File: config.mk
export PLATFORM = asap7
export DESIGN_NAME = pin_name_rx
export DESIGN_NICKNAME = d
export VERILOG_FILES = /design/src/rtl/pin_name_rx.sv
export SDC_FILE = /design/constraint.sdc
export NUM_CORES = 1
export LEC_CHECK = 0
export ABC_AREA = 1
export BUFFER_PORTS_ARGS = -buffer_cell BUFx2_ASAP7_75t_R
export CAP_MARGIN = 30
export CELL_PAD_IN_SITES_DETAIL_PLACEMENT = 1
export CELL_PAD_IN_SITES_GLOBAL_PLACEMENT = 2
export CORE_UTILIZATION = 44
export CORNER = BC
export CTS_BUF_LIST = BUFx4_ASAP7_75t_R
export CTS_CLUSTER_DIAMETER = 20
export DETAILED_ROUTE_END_ITERATION = 8
export PLACE_DENSITY_LB_ADDON = 0.1
export SYNTH_ARGS = -nofsm -noshare
export SYNTH_HDL_FRONTEND = slang
export SYNTH_SLANG_ARGS = --single-unit
File: constraint.sdc
# times in ps, capacitances in fF
create_clock -name clk -period 553 [get_ports clk]
set_input_delay 110.6 -clock clk [delete_from_list [all_inputs] [get_ports clk]]
set_output_delay 110.6 -clock clk [all_outputs]
set_load 1 [all_outputs]
File: src/rtl/pin_name_rx.sv
// UART 8N1 receiver that assembles fixed-length ASCII pin names, with the first character in the MSB byte.
// Complete names are presented on a valid/ready interface. Framing errors, glitches and overruns are reported as pulses.
module pin_name_rx #(
    parameter int NAME_BYTES       = 4,
    parameter int PRESCALE_W       = 16,
    parameter int GAP_TIMEOUT_BITS = 16
) (
    input  logic                    clk,
    input  logic                    rst,
    input  logic                    rxd,
    input  logic [PRESCALE_W-1:0]   prescale,
    output logic [8*NAME_BYTES-1:0] name_out,
    output logic                    name_valid,
    input  logic                    name_ready,
    output logic                    frame_error,
    output logic                    glitch,
    output logic                    overrun
);

    localparam int NAME_W = 8 * NAME_BYTES;
    localparam int CNT_W  = $clog2(NAME_BYTES + 1);
    localparam int GAP_W  = PRESCALE_W + $clog2(GAP_TIMEOUT_BITS + 1);

    typedef enum logic [2:0] {
        IDLE,
        START,
        DATA,
        STOP,
        BREAK   // bad stop bit seen: wait for the line to return high
    } state_t;

    logic                  rxd_meta;
    logic                  rxs;
    state_t                state_q,   state_d;
    logic [PRESCALE_W-1:0] cnt_q,     cnt_d;
    logic [PRESCALE_W-1:0] bit_len_q, bit_len_d;
    logic [2:0]            bit_idx_q, bit_idx_d;
    logic [7:0]            shift_q,   shift_d;
    logic [NAME_W-1:0]     asm_q,     asm_d;
    logic [CNT_W-1:0]      count_q,   count_d;
    logic [GAP_W-1:0]      gap_q,     gap_d;
    logic [NAME_W-1:0]     name_out_d;
    logic                  valid_d;
    logic                  ferr_d;
    logic                  glitch_d;
    logic                  ovr_d;
    logic [PRESCALE_W-1:0] eff_len;
    logic [GAP_W-1:0]      gap_limit;

    assign eff_len   = (prescale < PRESCALE_W'(2)) ? PRESCALE_W'(2) : prescale;
    assign gap_limit = GAP_W'(GAP_TIMEOUT_BITS) * GAP_W'(bit_len_q);

    always_comb begin
        // NOTE: every signal gets a default first, so no path through this block can infer a latch.
        state_d    = state_q;
        cnt_d      = cnt_q;
        bit_len_d  = bit_len_q;
        bit_idx_d  = bit_idx_q;
        shift_d    = shift_q;
        asm_d      = asm_q;
        count_d    = count_q;
        gap_d      = '0;
        name_out_d = name_out;
        valid_d    = name_valid;
        ferr_d     = 1'b0;
        glitch_d   = 1'b0;
        ovr_d      = 1'b0;

        case (state_q)
            IDLE: begin
                if (!rxs) begin
                    state_d   = START;
                    bit_len_d = eff_len;
                    cnt_d     = (eff_len >> 1) - PRESCALE_W'(1);
                end else if (count_q != '0) begin
                    if (gap_q + GAP_W'(1) >= gap_limit) count_d = '0;
                    else                                gap_d   = gap_q + GAP_W'(1);
                end
            end
            START: begin
                if (cnt_q != '0) begin
                    cnt_d = cnt_q - PRESCALE_W'(1);
                end else if (!rxs) begin
                    state_d   = DATA;
                    cnt_d     = bit_len_q - PRESCALE_W'(1);
                    bit_idx_d = '0;
                end else begin
                    glitch_d = 1'b1;
                    state_d  = IDLE;
                end
            end
            DATA: begin
                if (cnt_q != '0) begin
                    cnt_d = cnt_q - PRESCALE_W'(1);
                end else begin
                    shift_d   = {rxs, shift_q[7:1]};
                    cnt_d     = bit_len_q - PRESCALE_W'(1);
                    bit_idx_d = bit_idx_q + 3'd1;
                    if (bit_idx_q == 3'd7) state_d = STOP;
                end
            end
            STOP: begin
                if (cnt_q != '0) begin
                    cnt_d = cnt_q - PRESCALE_W'(1);
                end else if (rxs) begin
                    for (int i = 0; i < NAME_BYTES; i++)
                        if (count_q == CNT_W'(NAME_BYTES - 1 - i)) asm_d[8*i +: 8] = shift_q;
                    count_d = count_q + CNT_W'(1);
                    state_d = IDLE;
                end else begin
                    ferr_d  = 1'b1;
                    count_d = '0;
                    state_d = BREAK;
                end
            end
            BREAK: begin
                if (rxs) state_d = IDLE;
            end
            default: state_d = IDLE;
        endcase

        // A completion takes priority over a transfer, so valid stays high when both happen in the same cycle.
        if (count_q == CNT_W'(NAME_BYTES)) begin
            name_out_d = asm_q;
            valid_d    = 1'b1;
            count_d    = '0;
            ovr_d      = name_valid && !name_ready;
        end else if (name_valid && name_ready) begin
            valid_d = 1'b0;
        end
    end

    always_ff @(posedge clk) begin
        // NOTE: state uses non-blocking assignments only, so every register samples the pre-edge values.
        if (rst) begin
            rxd_meta    <= 1'b1;
            rxs         <= 1'b1;
            state_q     <= IDLE;
            cnt_q       <= '0;
            bit_len_q   <= PRESCALE_W'(2);
            bit_idx_q   <= '0;
            shift_q     <= '0;
            asm_q       <= '0;
            count_q     <= '0;
            gap_q       <= '0;
            name_out    <= '0;
            name_valid  <= 1'b0;
            frame_error <= 1'b0;
            glitch      <= 1'b0;
            overrun     <= 1'b0;
        end else begin
            rxd_meta    <= rxd;
            rxs         <= rxd_meta;
            state_q     <= state_d;
            cnt_q       <= cnt_d;
            bit_len_q   <= bit_len_d;
            bit_idx_q   <= bit_idx_d;
            shift_q     <= shift_d;
            asm_q       <= asm_d;
            count_q     <= count_d;
            gap_q       <= gap_d;
            name_out    <= name_out_d;
            name_valid  <= valid_d;
            frame_error <= ferr_d;
            glitch      <= glitch_d;
            overrun     <= ovr_d;
        end
    end

endmodule

# After elaboration in Yosys (flattened, before gate mapping)
# Cells that the tools add are included.
[totals]
regBits = 140
inputBits = 20
out_inout_bits = 36
elab_cells = 110
[classes]
addsub = 6
order_cmp = 2
n_eq_ne = 21
muxes = 30
n_bitwise = 7
reduce_logical = 26
[ops]
columns = ["cell", "n"]
rows = [
  ["$mux 16", 6],
  ["$pmux 16 s4", 1],
  ["$mux 3", 15],
  ["$sub 16x1->16 const B", 2],
  ["$reduce_and 4->1", 6],
  ["$ne 2x2->1 const B", 11],
  ["$add 21x1->21 const B", 1],
  ["$ge 21x20->1", 1],
  ["$lt 16x2->1 const B", 1],
  ["$reduce_bool 16->1", 1],
  ["$sub 15x1->16 const B", 1],
  ["$pmux 3 s5", 1],
  ["$eq 3x2->1 const B", 4],
  ["$pmux 3 s2", 2],
  ["$eq 3x3->1 const B", 3],
  ["$not 1->1", 7],
  ["$add 3x1->3 const B", 2],
  ["$eq 3x1->1 const B", 2],
  ["$logic_not 3->1", 2],
  ["$reduce_and 6->1", 1],
  ["$reduce_bool 2->1", 3],
  ["$reduce_or 3->1", 2],
  ["$reduce_and 5->1", 1],
  ["$reduce_or 5->1", 1],
  ["other kinds (9)", 15],
]

# Depth between registers and ports, before layout
# Gate-level depths: netlist of the first run.
[logic_depth]
word_depth = 6
ltp_mapped = 18

# Least setup slack after synthesis of the first run
# Ideal clock, no wire load.
[synth_path]
path_type = "input to register"
startpoint = "input prescale[12]"
endpoint = "register cnt_q[14]"
setup_time_ps = 15.3
t_arrival_ps = 300.6
required_ps = 537.7
slack_ps = 237.1
path_stages = 12
path_buffers = 0
cell_sequence = "NOR2x1 AND4x1 AOI211x1 NAND2x1 NOR2x1 NAND2x1 NOR2x1 AND2x2 AO21x1 NAND2x1 NOR2x1 NOR2x1"
[synth_via]
elab_chain_len = 5
[synth_lines]
columns = ["item", "line_no", "source"]
rows = [
  ["start, declared", "11", "input logic [PRESCALE_W-1:0] prescale,"],
  ["$lt 16x2->1", "50", "assign eff_len = (prescale < PRESCALE_W'(2)) ? PRESCALE_W'(2) : prescale;"],
  ["$mux 16 (*)", "50", ""],
  ["$sub 15x1->16 (*)", "74", "cnt_d = (eff_len >> 1) - PRESCALE_W'(1);"],
  ["$mux 16 (*)", "71", "if (!rxs) begin"],
  ["$pmux 16 s4 (*)", "69", "case (state_q)"],
  ["end signal, assigned", "155", "cnt_q <= cnt_d;"],
  ["end, declared", "35", "logic [PRESCALE_W-1:0] cnt_q, cnt_d;"],
]
# Mark *: on every way between the ends. The rest lies on a longest branch, timed or not. The select of a mux whose other input is x is not followed.
# A chain may end at the register's enable or synchronous reset.

# Worst setup path in the final report of the first run
[layout_path]
startpoint = "register cnt_q[0]"
endpoint = "register cnt_q[5]"
[layout_via]
elab_chain_len = 3
elab_cells_between_ends = 9
[layout_lines]
columns = ["item", "line_no", "source"]
rows = [
  ["$sub 16x1->16 / $reduce_bool 16->1 (equally long branches)", "--", ""],
  ["$mux 16 (tied with other cells)", "103", "if (cnt_q != '0) begin"],
  ["$pmux 16 s4 / $reduce_and 4->1 (equally long branches)", "--", ""],
]
# Several ways; a longest one is shown, not always the timed one. The select of a mux whose other input is x is not followed.

==> impl_metrics.tcl, run 1 <==
set metrics [dict create \
    r2r-start "cnt_q[0]" \
    yosysSeqAreaShare_pct 33.8 \
    synthFlopType "DFFHQNx1" \
    fin_skew_ps 5.66 \
    cts-root-buf "BUFx4" \
    synth_nets 1015 \
    irDropWorstVdd_mv 2.81 \
    synth_cells 995 \
    synth.top_cells.by_count "INVx1, DFFHQNx1, NOR2x1" \
    setup.worst_path.start_class "flop" \
    p_sw_uw 337 \
    powerDensity_nw_per_um2 7260 \
    yosysUniqueCellTypes 34 \
    coreArea_sq_um 272 \
    io_pins 56 \
    seq_area_sq_um 40.8 \
    die_area_sq_um 345 \
    fin_crit_sh_pct 72.6 \
    port_buffers 55 \
    async_flop_share_pct 0 \
    via_per_inst 6.70 \
    numCtsBuffers 17 \
    ctsHoldBuffers 0 \
    cts_setup_buffers 0 \
    cts_max_path_buffers 2 \
    highest-signal-layer "M5" \
    status "completed" \
    syn2layout_area_growth_pct 7.82 \
    ant_nets 0 \
    fp.dieW_um 18.6 \
    synth_warnings 1 \
    initial_core_util_pct 44.4 \
    rsz0062_at_grt "false" \
    hpwlAfterDp_mm 1.82 \
    drive_gt1_share_pct 25.0 \
    p_clk_share_pct 29.7 \
    globalplace.congestion 0.531 \
    cap_violations 0 \
    nets 1054 \
    synth_area_sq_um 121 \
    drt_iter0_markers 97 \
    synth_top_area_share_pct 33.8 \
    ys_top_cells_by_area "DFFHQNx1, NOR2x1, NAND2x1" \
    ctsResizeCount 0 \
    grt_max_degree 48 \
    min_from "rxd_meta" \
    p_int_uw 608 \
    synth_most_common_cell "INVx1" \
    cts_sinks 140 \
    min_period_ps 402 \
    avgSynthCellArea_sq_um 0.121 \
    finalMaxSlewViolations 0 \
    max_freq_mhz 2490 \
    hold_viol_final 0 \
    total_power_uw 945 \
    swShare_pct 35.7 \
    grt_pass1_vias 7660 \
    die_h_um 18.6 \
    grt_pass1_wl_mm 3.86 \
    worstSetupStartpoint "cnt_q[0]" \
    gr-total-overflow 0 \
    routed_wl_mm 2.39 \
    worst_ep_arrival_time_ps 450 \
    h-tree-depth 4 \
    clk_latency_ps 58 \
    wl_m4_um 108 \
    combPwrFrac_pct 25.6 \
    leakage_nw 80.4 \
    tns_ps 0 \
    setup_viol_count_final 0 \
    drc_errors 0 \
    path_max_fanout 21 \
    rows 61 \
    cts_tree "built" \
    final.fill_count 1883 \
    maxSlewHeadroom_pct 47.9 \
    wl_m2_mm 1.05 \
    clkTransAtPathRegs_ps 22 \
    ys_ff_latch 140 \
    diodes 0 \
    synth_top_cell_by_area "DFFHQNx1" \
    critPathMaxStageDelay_ps 81 \
    multiInputGateArea_sq_um 69.7 \
    worst_slew_pin_slew_ps 167 \
    seq_power_share_pct 44.8 \
    firstDrtPassIters 3 \
    critical_path.slowest_cell "INVx1" \
    dr_wl_m3_mm 1.20 \
    critPathKind "flop to flop" \
    vias 7836 \
    routedWlPerCell_um 2.04 \
    path_cells "AND3x1 -> AND3x1 -> AND3x2 -> NAND3x1 -> NOR2x2 -> NAND2x2 -> OAI21x1 -> NOR2x1 -> INVx1 -> NOR3x1 -> NOR2x1" \
    crit_path_end_kind "flop" \
    crit_required_ps 601 \
    hp-class "flop to flop" \
    grt_usage_pct 8.79 \
]
==> cells in the final DEF, fill, tap and decap left out, types with 10 or more instances in the layout <==
cell type / count
OAI21x1: 53
NOR2x2: 14
BUFx4: 18
XOR2x2: 27
BUFx2: 55
AND4x1: 11
INVx1: 158
AND3x1: 33
NOR2x1: 120
OR4x1: 11
NOR3x1: 10
AND2x2: 43
AOI21x1: 57
DFFHQNx1: 140
AO22x1: 33
OA21x2: 52
AO21x1: 50
OA211x2: 10
NAND3x1: 19
NAND2x1: 82
==> path summary, 6_finish.rpt <==
| check | endpoint | slack, ps | depth (start not counted) |
|---|---|---|---|
| max | cnt_q[5] | 151 | 11 |
| min | rxs | 31 | 1 |
| max reg2reg | cnt_q[5] | 151 | 11 |
| min reg2reg | rxs | 31 | 1 |
==> state kept, by name, summed over array words and instances (netlist names) <==
name and flops:
cnt_q 16, gap_q 21, bit_len_q 16, frame_error 1
rxs 1, name_out 32, count_q 3, shift_q 8
state_q 3, rxd_meta 1, overrun 1, asm_q 32
bit_idx_q 3, glitch 1, name_valid 1
==> metrics by stage <==
step	util (%)	hold slack [ps]	area, sq um	worst slack [ps]	cells
global route	47.9	32.9	130	128	1169
CTS	47.9	31.6	130	153	1169
global placement	46.1	30.9	125	160	1136
detailed placement	46.2	31.7	126	153	1137
floorplan	-	30.4	121	237	995
finish	47.9	31.3	130	151	1169
==> worst max-delay path: cells and delay by family, from the launching register on <==
family	cells	cell delay, ps
AND/OR/NAND/NOR	9	237
buffers and inverters	1	81
AO/OA/AOI/OAI	1	14
flip-flops	1	50
==> layer usage <==
metal,up-vias,GRT usage [%]
M2,4328,20.4
M7,-,0
M5,0,1.68
M3,184,18.6
M6,0,0
M4,34,1.90
M1,3290,-
==> kinds of logic after synthesis <==
group,count (synthesis),share of synthesized area [%]
and+or+nand+nor,359,29.2
AOI/OAI and AO/OA,260,23.8
xor gates and xnor gates,35,4.65
DFF,140,33.8
buffers and inverters,200,8.47
other,1,0.0362
==> power groups by stage <==
stage	clock [mW]	combinational, mW	sequential [mW]
floorplan	0	0.218	0.435
finish	0.280	0.241	0.423
CTS	0.285	0.244	0.423
global placement	0	0.240	0.439
global route	0.297	0.254	0.425
detailed placement	0	0.243	0.439
==> area by class of cell <==
cell class | count | area share (%)
clock buffers | 18 | 1.41
repair buffers | 57 | 3.30
flip-flops and latches | 140 | 31.3
tie cells | 1 | 0.0336
clock inverters | 14 | 2.12
inverters | 163 | 5.55
multi-input cells | 654 | 53.5
well taps | 122 | 2.73
Note: power is estimated with default switching activity, not from simulation.
==> run 2: changes to the inputs <==
--- a/config.mk
+++ b/config.mk
@@ -5,12 +5,12 @@
 export SDC_FILE = /design/constraint.sdc
 export NUM_CORES = 1
 export LEC_CHECK = 0
-export ABC_AREA = 1
+export ABC_AREA = 0
 export BUFFER_PORTS_ARGS = -buffer_cell BUFx2_ASAP7_75t_R
 export CAP_MARGIN = 30
 export CELL_PAD_IN_SITES_DETAIL_PLACEMENT = 1
 export CELL_PAD_IN_SITES_GLOBAL_PLACEMENT = 2
-export CORE_UTILIZATION = 44
+export CORE_UTILIZATION = 38
 export CORNER = BC
 export CTS_BUF_LIST = BUFx4_ASAP7_75t_R
 export CTS_CLUSTER_DIAMETER = 20
==> constraint.sdc (replaced) <==
# times in ps, capacitances in fF
create_clock -name clk -period 362 [get_ports clk]
set_input_delay 72.4 -clock clk [delete_from_list [all_inputs] [get_ports clk]]
set_output_delay 72.4 -clock clk [all_outputs]
set_load 1 [all_outputs]
==> run 2 against run 1 <==
Net effect: combinational power fell by 27%; critical path type unchanged; routed wire length is 0.50% lower; utilization decreased by 6.2 points; clock power increased by 50%; largest cell class unchanged; critical endpoint is now gap_q[16].
==> impl_metrics.tcl, run 2 <==
set metrics [dict create \
    synth_area_sq_um 110 \
    clkTransAtPathRegs_ps 22 \
    die_h_um 19.0 \
    worst_slew_pin_slew_ps 125 \
    nets 904 \
    path_max_fanout 9 \
    numCtsBuffers 17 \
    place_inst 989 \
    wl_m2_um 979 \
    cts_setup_buffers 0 \
    hold_viol_final 0 \
    gr-total-overflow 0 \
    yosysSeqAreaShare_pct 37.2 \
    wl_m4_um 108 \
    synth_warnings 1 \
    max_freq_mhz 3020 \
    cts_max_path_buffers 2 \
    diodes 0 \
    grt_usage_pct 8.01 \
    finalMaxSlewViolations 0 \
    rows 62 \
    instances_no_fill 1021 \
    fp.dieW_um 19.0 \
    drt_iter0_markers 153 \
    critPathKind "flop to flop" \
    avgSynthCellArea_sq_um 0.128 \
    hpwlAfterDp_mm 1.78 \
    synth_top_area_share_pct 37.2 \
    ys_top_cells_by_area "DFFHQNx1, OA211x2, NAND2x1" \
    grt_util_m2_pct 17.8 \
    synth_cells 855 \
    final.fill_count 1757 \
    ys_ff_latch 140 \
    io_pins 56 \
    drive_gt1_share_pct 32.9 \
    tns_ps 0 \
    coreArea_sq_um 284 \
    final_cell_mix "DFFHQNx1, INVx1, NAND2x1" \
    h-tree-depth 4 \
    async_flop_share_pct 0 \
    layout_commonest_cell "DFFHQNx1" \
    grt_use_m3_pct 17.5 \
    firstDrtPassIters 4 \
    fin_crit_sh_pct 91.5 \
    vias 7589 \
    globalplace.congestion 0.538 \
    synth_top_cell_by_area "DFFHQNx1" \
    crit_required_ps 417 \
    drc_errors 0 \
    dr_wl_m3_mm 1.25 \
    clk_latency_ps 59 \
    routed_wl_mm 2.38 \
    cts-root-buf "BUFx4" \
    min_period_ps 331 \
    largestRegisters "asm_q x32, name_out x32, gap_q x21" \
    die_area_sq_um 361 \
    initial_core_util_pct 38.7 \
    grt_pass1_vias 7169 \
    hp-class "input port to flop" \
    irDropWorstVdd_mv 2.58 \
    via_per_inst 7.43 \
    ctsResizeCount 0 \
    grt_max_degree 74 \
    status "completed" \
    ctsHoldBuffers 0 \
    worst_ep_arrival_time_ps 386 \
    setup_viol_count_final 0 \
    setup.worst_path.start_class "flop" \
    powerDensity_nw_per_um2 10200 \
    port_buffers 55 \
    ant_nets 0 \
    grt_use_m4_pct 1.70 \
    yosysUniqueCellTypes 41 \
    synth_nets 875 \
    cts_tree "built" \
    cap_violations 0 \
    grt_pass1_wl_mm 3.73 \
    synth.top_cells.by_count "DFFHQNx1, INVx1, NAND2x1" \
    synth_most_common_cell "DFFHQNx1" \
    crit_path_end_kind "flop" \
    synthFlopType "DFFHQNx1" \
    syn2layout_area_growth_pct 7.66 \
    rsz0062_at_grt "false" \
    leakage_nw 76.2 \
    gr-max-usage-layer "M2" \
    maxSlewHeadroom_pct 61.0 \
    fin_skew_ps 6.19 \
    routedWlPerCell_um 2.33 \
    cts_sinks 140 \
]
-- run 2: worst max-delay path: stages (launching register included) --
cell	delay, ps
DFFHQNx1	49
BUFx3	23
OR2x2	31
NOR3x2	25
NAND2x1	28
OA21x2	28
XOR2x2	28
AND5x2	29
AOI221x1	29
AND2x2	36
AND3x1	17
-- run 2: kinds of logic after synthesis --
logic type | synth area share [%]
flops | 37.2
other cells | 0.0398
fa+ha+maj | 0.358
buf+inv | 9.11
compound gates | 26.4
simple gates | 21.3
xor+xnor | 5.55
-- run 2: through the flow --
stage | power, mW | area, sq um | util, % | worst slack, ps | hold slack (ps)
global placement | 0.807 | 114 | 40.3 | 36.5 | 31.1
finish | 1.20 | 118 | 41.7 | 30.9 | 26.4
global route | 1.24 | 118 | 41.7 | 19.0 | 23.0
floorplan | 0.782 | 110 | - | 46.1 | 30.4
detailed placement | 0.808 | 114 | 40.3 | 33.1 | 31.3
CTS | 1.21 | 118 | 41.7 | 33.0 | 26.5
-- run 2: final cells by class --
type | instances | area [sq um] | area share, %
tie cells | 1 | 0.0437 | 0.0370
clock buffers | 17 | 1.74 | 1.47
inverters | 114 | 4.99 | 4.22
well taps | 124 | 3.62 | 3.06
clock inverters | 15 | 2.23 | 1.89
multi-input cells | 534 | 59.0 | 49.9
repair buffers | 76 | 5.85 | 4.94
flip-flops and latches | 140 | 40.8 | 34.5
-- run 2: metal layers --
layer	vias to the layer above	share of wire [%]
M1	3017	-
M2	4293	41
M3	246	53
M4	33	4.5
M5	0	1.5
M6	0	0
M7	-	0
-- run 2: final timing paths --
kind | start | to | slack (ps) | depth (start not counted)
setup / recovery | gap_q[5] | gap_q[16] | 31 | 10
hold / removal | name_ready | overrun | 26 | 3
setup reg to reg | gap_q[5] | gap_q[16] | 31 | 10
hold reg to reg | rxd_meta | rxs | 31 | 1
-- run 2: power by group --
group | internal, mW | switching (mW) | leakage (nW) | total (mW)
Clock | 0.147 | 0.272 | 2.60 | 0.419
Combinational | 0.0840 | 0.0917 | 50.6 | 0.176
Sequential | 0.594 | 0.0147 | 22.9 | 0.608
Total | 0.825 | 0.378 | 76.2 | 1.20
==> run 3: changes to the inputs <==
--- a/config.mk
+++ b/config.mk
@@ -8,7 +8,7 @@
 export ABC_AREA = 0
 export BUFFER_PORTS_ARGS = -buffer_cell BUFx2_ASAP7_75t_R
 export CAP_MARGIN = 30
-export CELL_PAD_IN_SITES_DETAIL_PLACEMENT = 1
+export CELL_PAD_IN_SITES_DETAIL_PLACEMENT = 2
 export CELL_PAD_IN_SITES_GLOBAL_PLACEMENT = 2
 export CORE_UTILIZATION = 38
 export CORNER = BC
@@ -16,6 +16,7 @@
 export CTS_CLUSTER_DIAMETER = 20
 export DETAILED_ROUTE_END_ITERATION = 8
 export PLACE_DENSITY_LB_ADDON = 0.1
+export RECOVER_POWER = 50
 export SYNTH_ARGS = -nofsm -noshare
 export SYNTH_HDL_FRONTEND = slang
 export SYNTH_SLANG_ARGS = --single-unit
==> run 3 against run 2 <==
Net effect: sequential power barely moved; utilization rose by 0.077 points; critical path depth fell by 2; register-to-register slack got worse by 2 ps; flip-flop and latch count did not move; sequential share of layout area fell by 0.064 points; fmax fell by 0.55%; non-clock buffer count did not move; combinational power barely moved; hold slack improved by 1.8 ps; largest power group unchanged.
==> impl_metrics.tcl, run 3 (synthesis gave the netlist of run 2 again) <==
set metrics [dict create \
    worst_slew_pin_slew_ps 168 \
    layout_commonest_cell "DFFHQNx1" \
    grt_pass1_wl_mm 3.95 \
    tns_ps 0 \
    globalplace.congestion 0.538 \
    ant_nets 0 \
    cts_sinks 140 \
    hp-class "input port to flop" \
    drt_iter0_markers 203 \
    fin_skew_ps 6.18 \
    die_h_um 19.0 \
    hold_viol_final 0 \
    io_pins 56 \
    critPathMaxStageDelay_ps 50 \
    maxSlewHeadroom_pct 47.4 \
    final.fill_count 1740 \
    fp.dieW_um 19.0 \
    crit_required_ps 411 \
    vias 7625 \
    syn2layout_area_growth_pct 7.86 \
    port_buffers 55 \
    max_freq_mhz 3000 \
    drive_gt1_share_pct 32.9 \
    powerDensity_nw_per_um2 10200 \
    diodes 0 \
    rrSetupSlack_ps 29 \
    cts_setup_buffers 0 \
    ctsResizeCount 0 \
    path_max_fanout 18 \
    clkTransAtPathRegs_ps 25 \
    clk_latency_ps 59 \
    rsz0062_at_grt "false" \
    total_power_mw 1.21 \
    hpwlAfterDp_mm 1.88 \
    firstDrtPassIters 4 \
    irDropWorstVdd_mv 2.83 \
    setup_viol_count_final 0 \
    grt_usage_pct 8.45 \
    grt_pass1_vias 7468 \
    cts-root-buf "BUFx4" \
    ctsHoldBuffers 0 \
    finalMaxSlewViolations 0 \
    numCtsBuffers 17 \
    nets 904 \
    status "completed" \
    fin_crit_sh_pct 92.0 \
    cts_max_path_buffers 2 \
    h-tree-depth 4 \
    initial_core_util_pct 38.7 \
    grt_max_degree 74 \
    path_cells "AND4x1 -> AND4x1 -> AND5x1 -> AND4x1 -> NOR2x1 -> OA21x2 -> OA211x2 -> AOI211x1" \
    rows 62 \
    routed_wl_mm 2.50 \
    critical_path.slowest_cell "DFFHQNx1" \
    via_per_inst 7.47 \
    min_period_ps 333 \
    cts_tree "built" \
    crit_path_end_kind "flop" \
    largestRegisters "asm_q x32, name_out x32, gap_q x21" \
    leakage_nw 76.2 \
    cap_violations 0 \
    gr-total-overflow 0 \
    coreArea_sq_um 284 \
    drc_errors 0 \
    setup.worst_path.start_class "flop" \
    routedWlPerCell_um 2.45 \
    cpMostUsedCell "AND4x1" \
    critPathKind "flop to flop" \
    die_area_sq_um 361 \
    final_cell_mix "DFFHQNx1, INVx1, NAND2x1" \
    worst_ep_arrival_time_ps 382 \
]
[run 3: power by group]
part	switching [mW]	internal, mW	total, mW
logic	0.0931	0.0840	0.177
registers	0.0150	0.594	0.609
clock network	0.273	0.153	0.426
total	0.381	0.830	1.21
[run 3: through the flow]
stage | instances | utilization, % | setup WS (ps) | area, sq um | hold WS (ps)
3_5_place_dp | 989 | 40.3 | 30.0 | 114 | 31.5
6_report | 1021 | 41.7 | 29.1 | 118 | 28.2
5_1_grt | 1021 | 41.7 | 18.4 | 118 | 24.3
4_1_cts | 1021 | 41.8 | 28.2 | 119 | 26.4
2_1_floorplan | 855 | - | 46.1 | 110 | 30.4
3_3_place_gp | 989 | 40.3 | 36.5 | 114 | 31.1
[run 3: layout make-up]
| cell class | instances | area [sq um] | area share [%] |
|---|---|---|---|
| multi-input cells | 534 | 59.0 | 49.8 |
| flip-flops and latches | 140 | 40.8 | 34.5 |
| repair buffers | 76 | 5.82 | 4.91 |
| inverters | 114 | 4.99 | 4.21 |
| clock inverters | 14 | 2.38 | 2.01 |
| tie cells | 1 | 0.0437 | 0.0369 |
| clock buffers | 18 | 1.84 | 1.55 |
| well taps | 124 | 3.62 | 3.05 |
[run 3: worst paths after layout]
kind / startpoint / endpoint / cells after the start
setup / recovery: cnt_q[2] / cnt_q[3] / 8
hold / removal: name_ready / overrun / 3
setup reg to reg: cnt_q[2] / cnt_q[3] / 8
hold reg to reg: rxd_meta / rxs / 1
[run 3: critical path: cells and delay by family (launching register included)]
kind / cells / cell delay [ps]
compound gates: 3 / 91
flops: 1 / 50
simple gates: 5 / 174
[run 3: per-layer routing]
layer | global-route usage, % | wire length, um
M2 | 18.8 | 1050
M3 | 18.8 | 1320
M4 | 1.78 | 101
M5 | 1.25 | 27
M6 | 0 | 0
M7 | 0 | 0
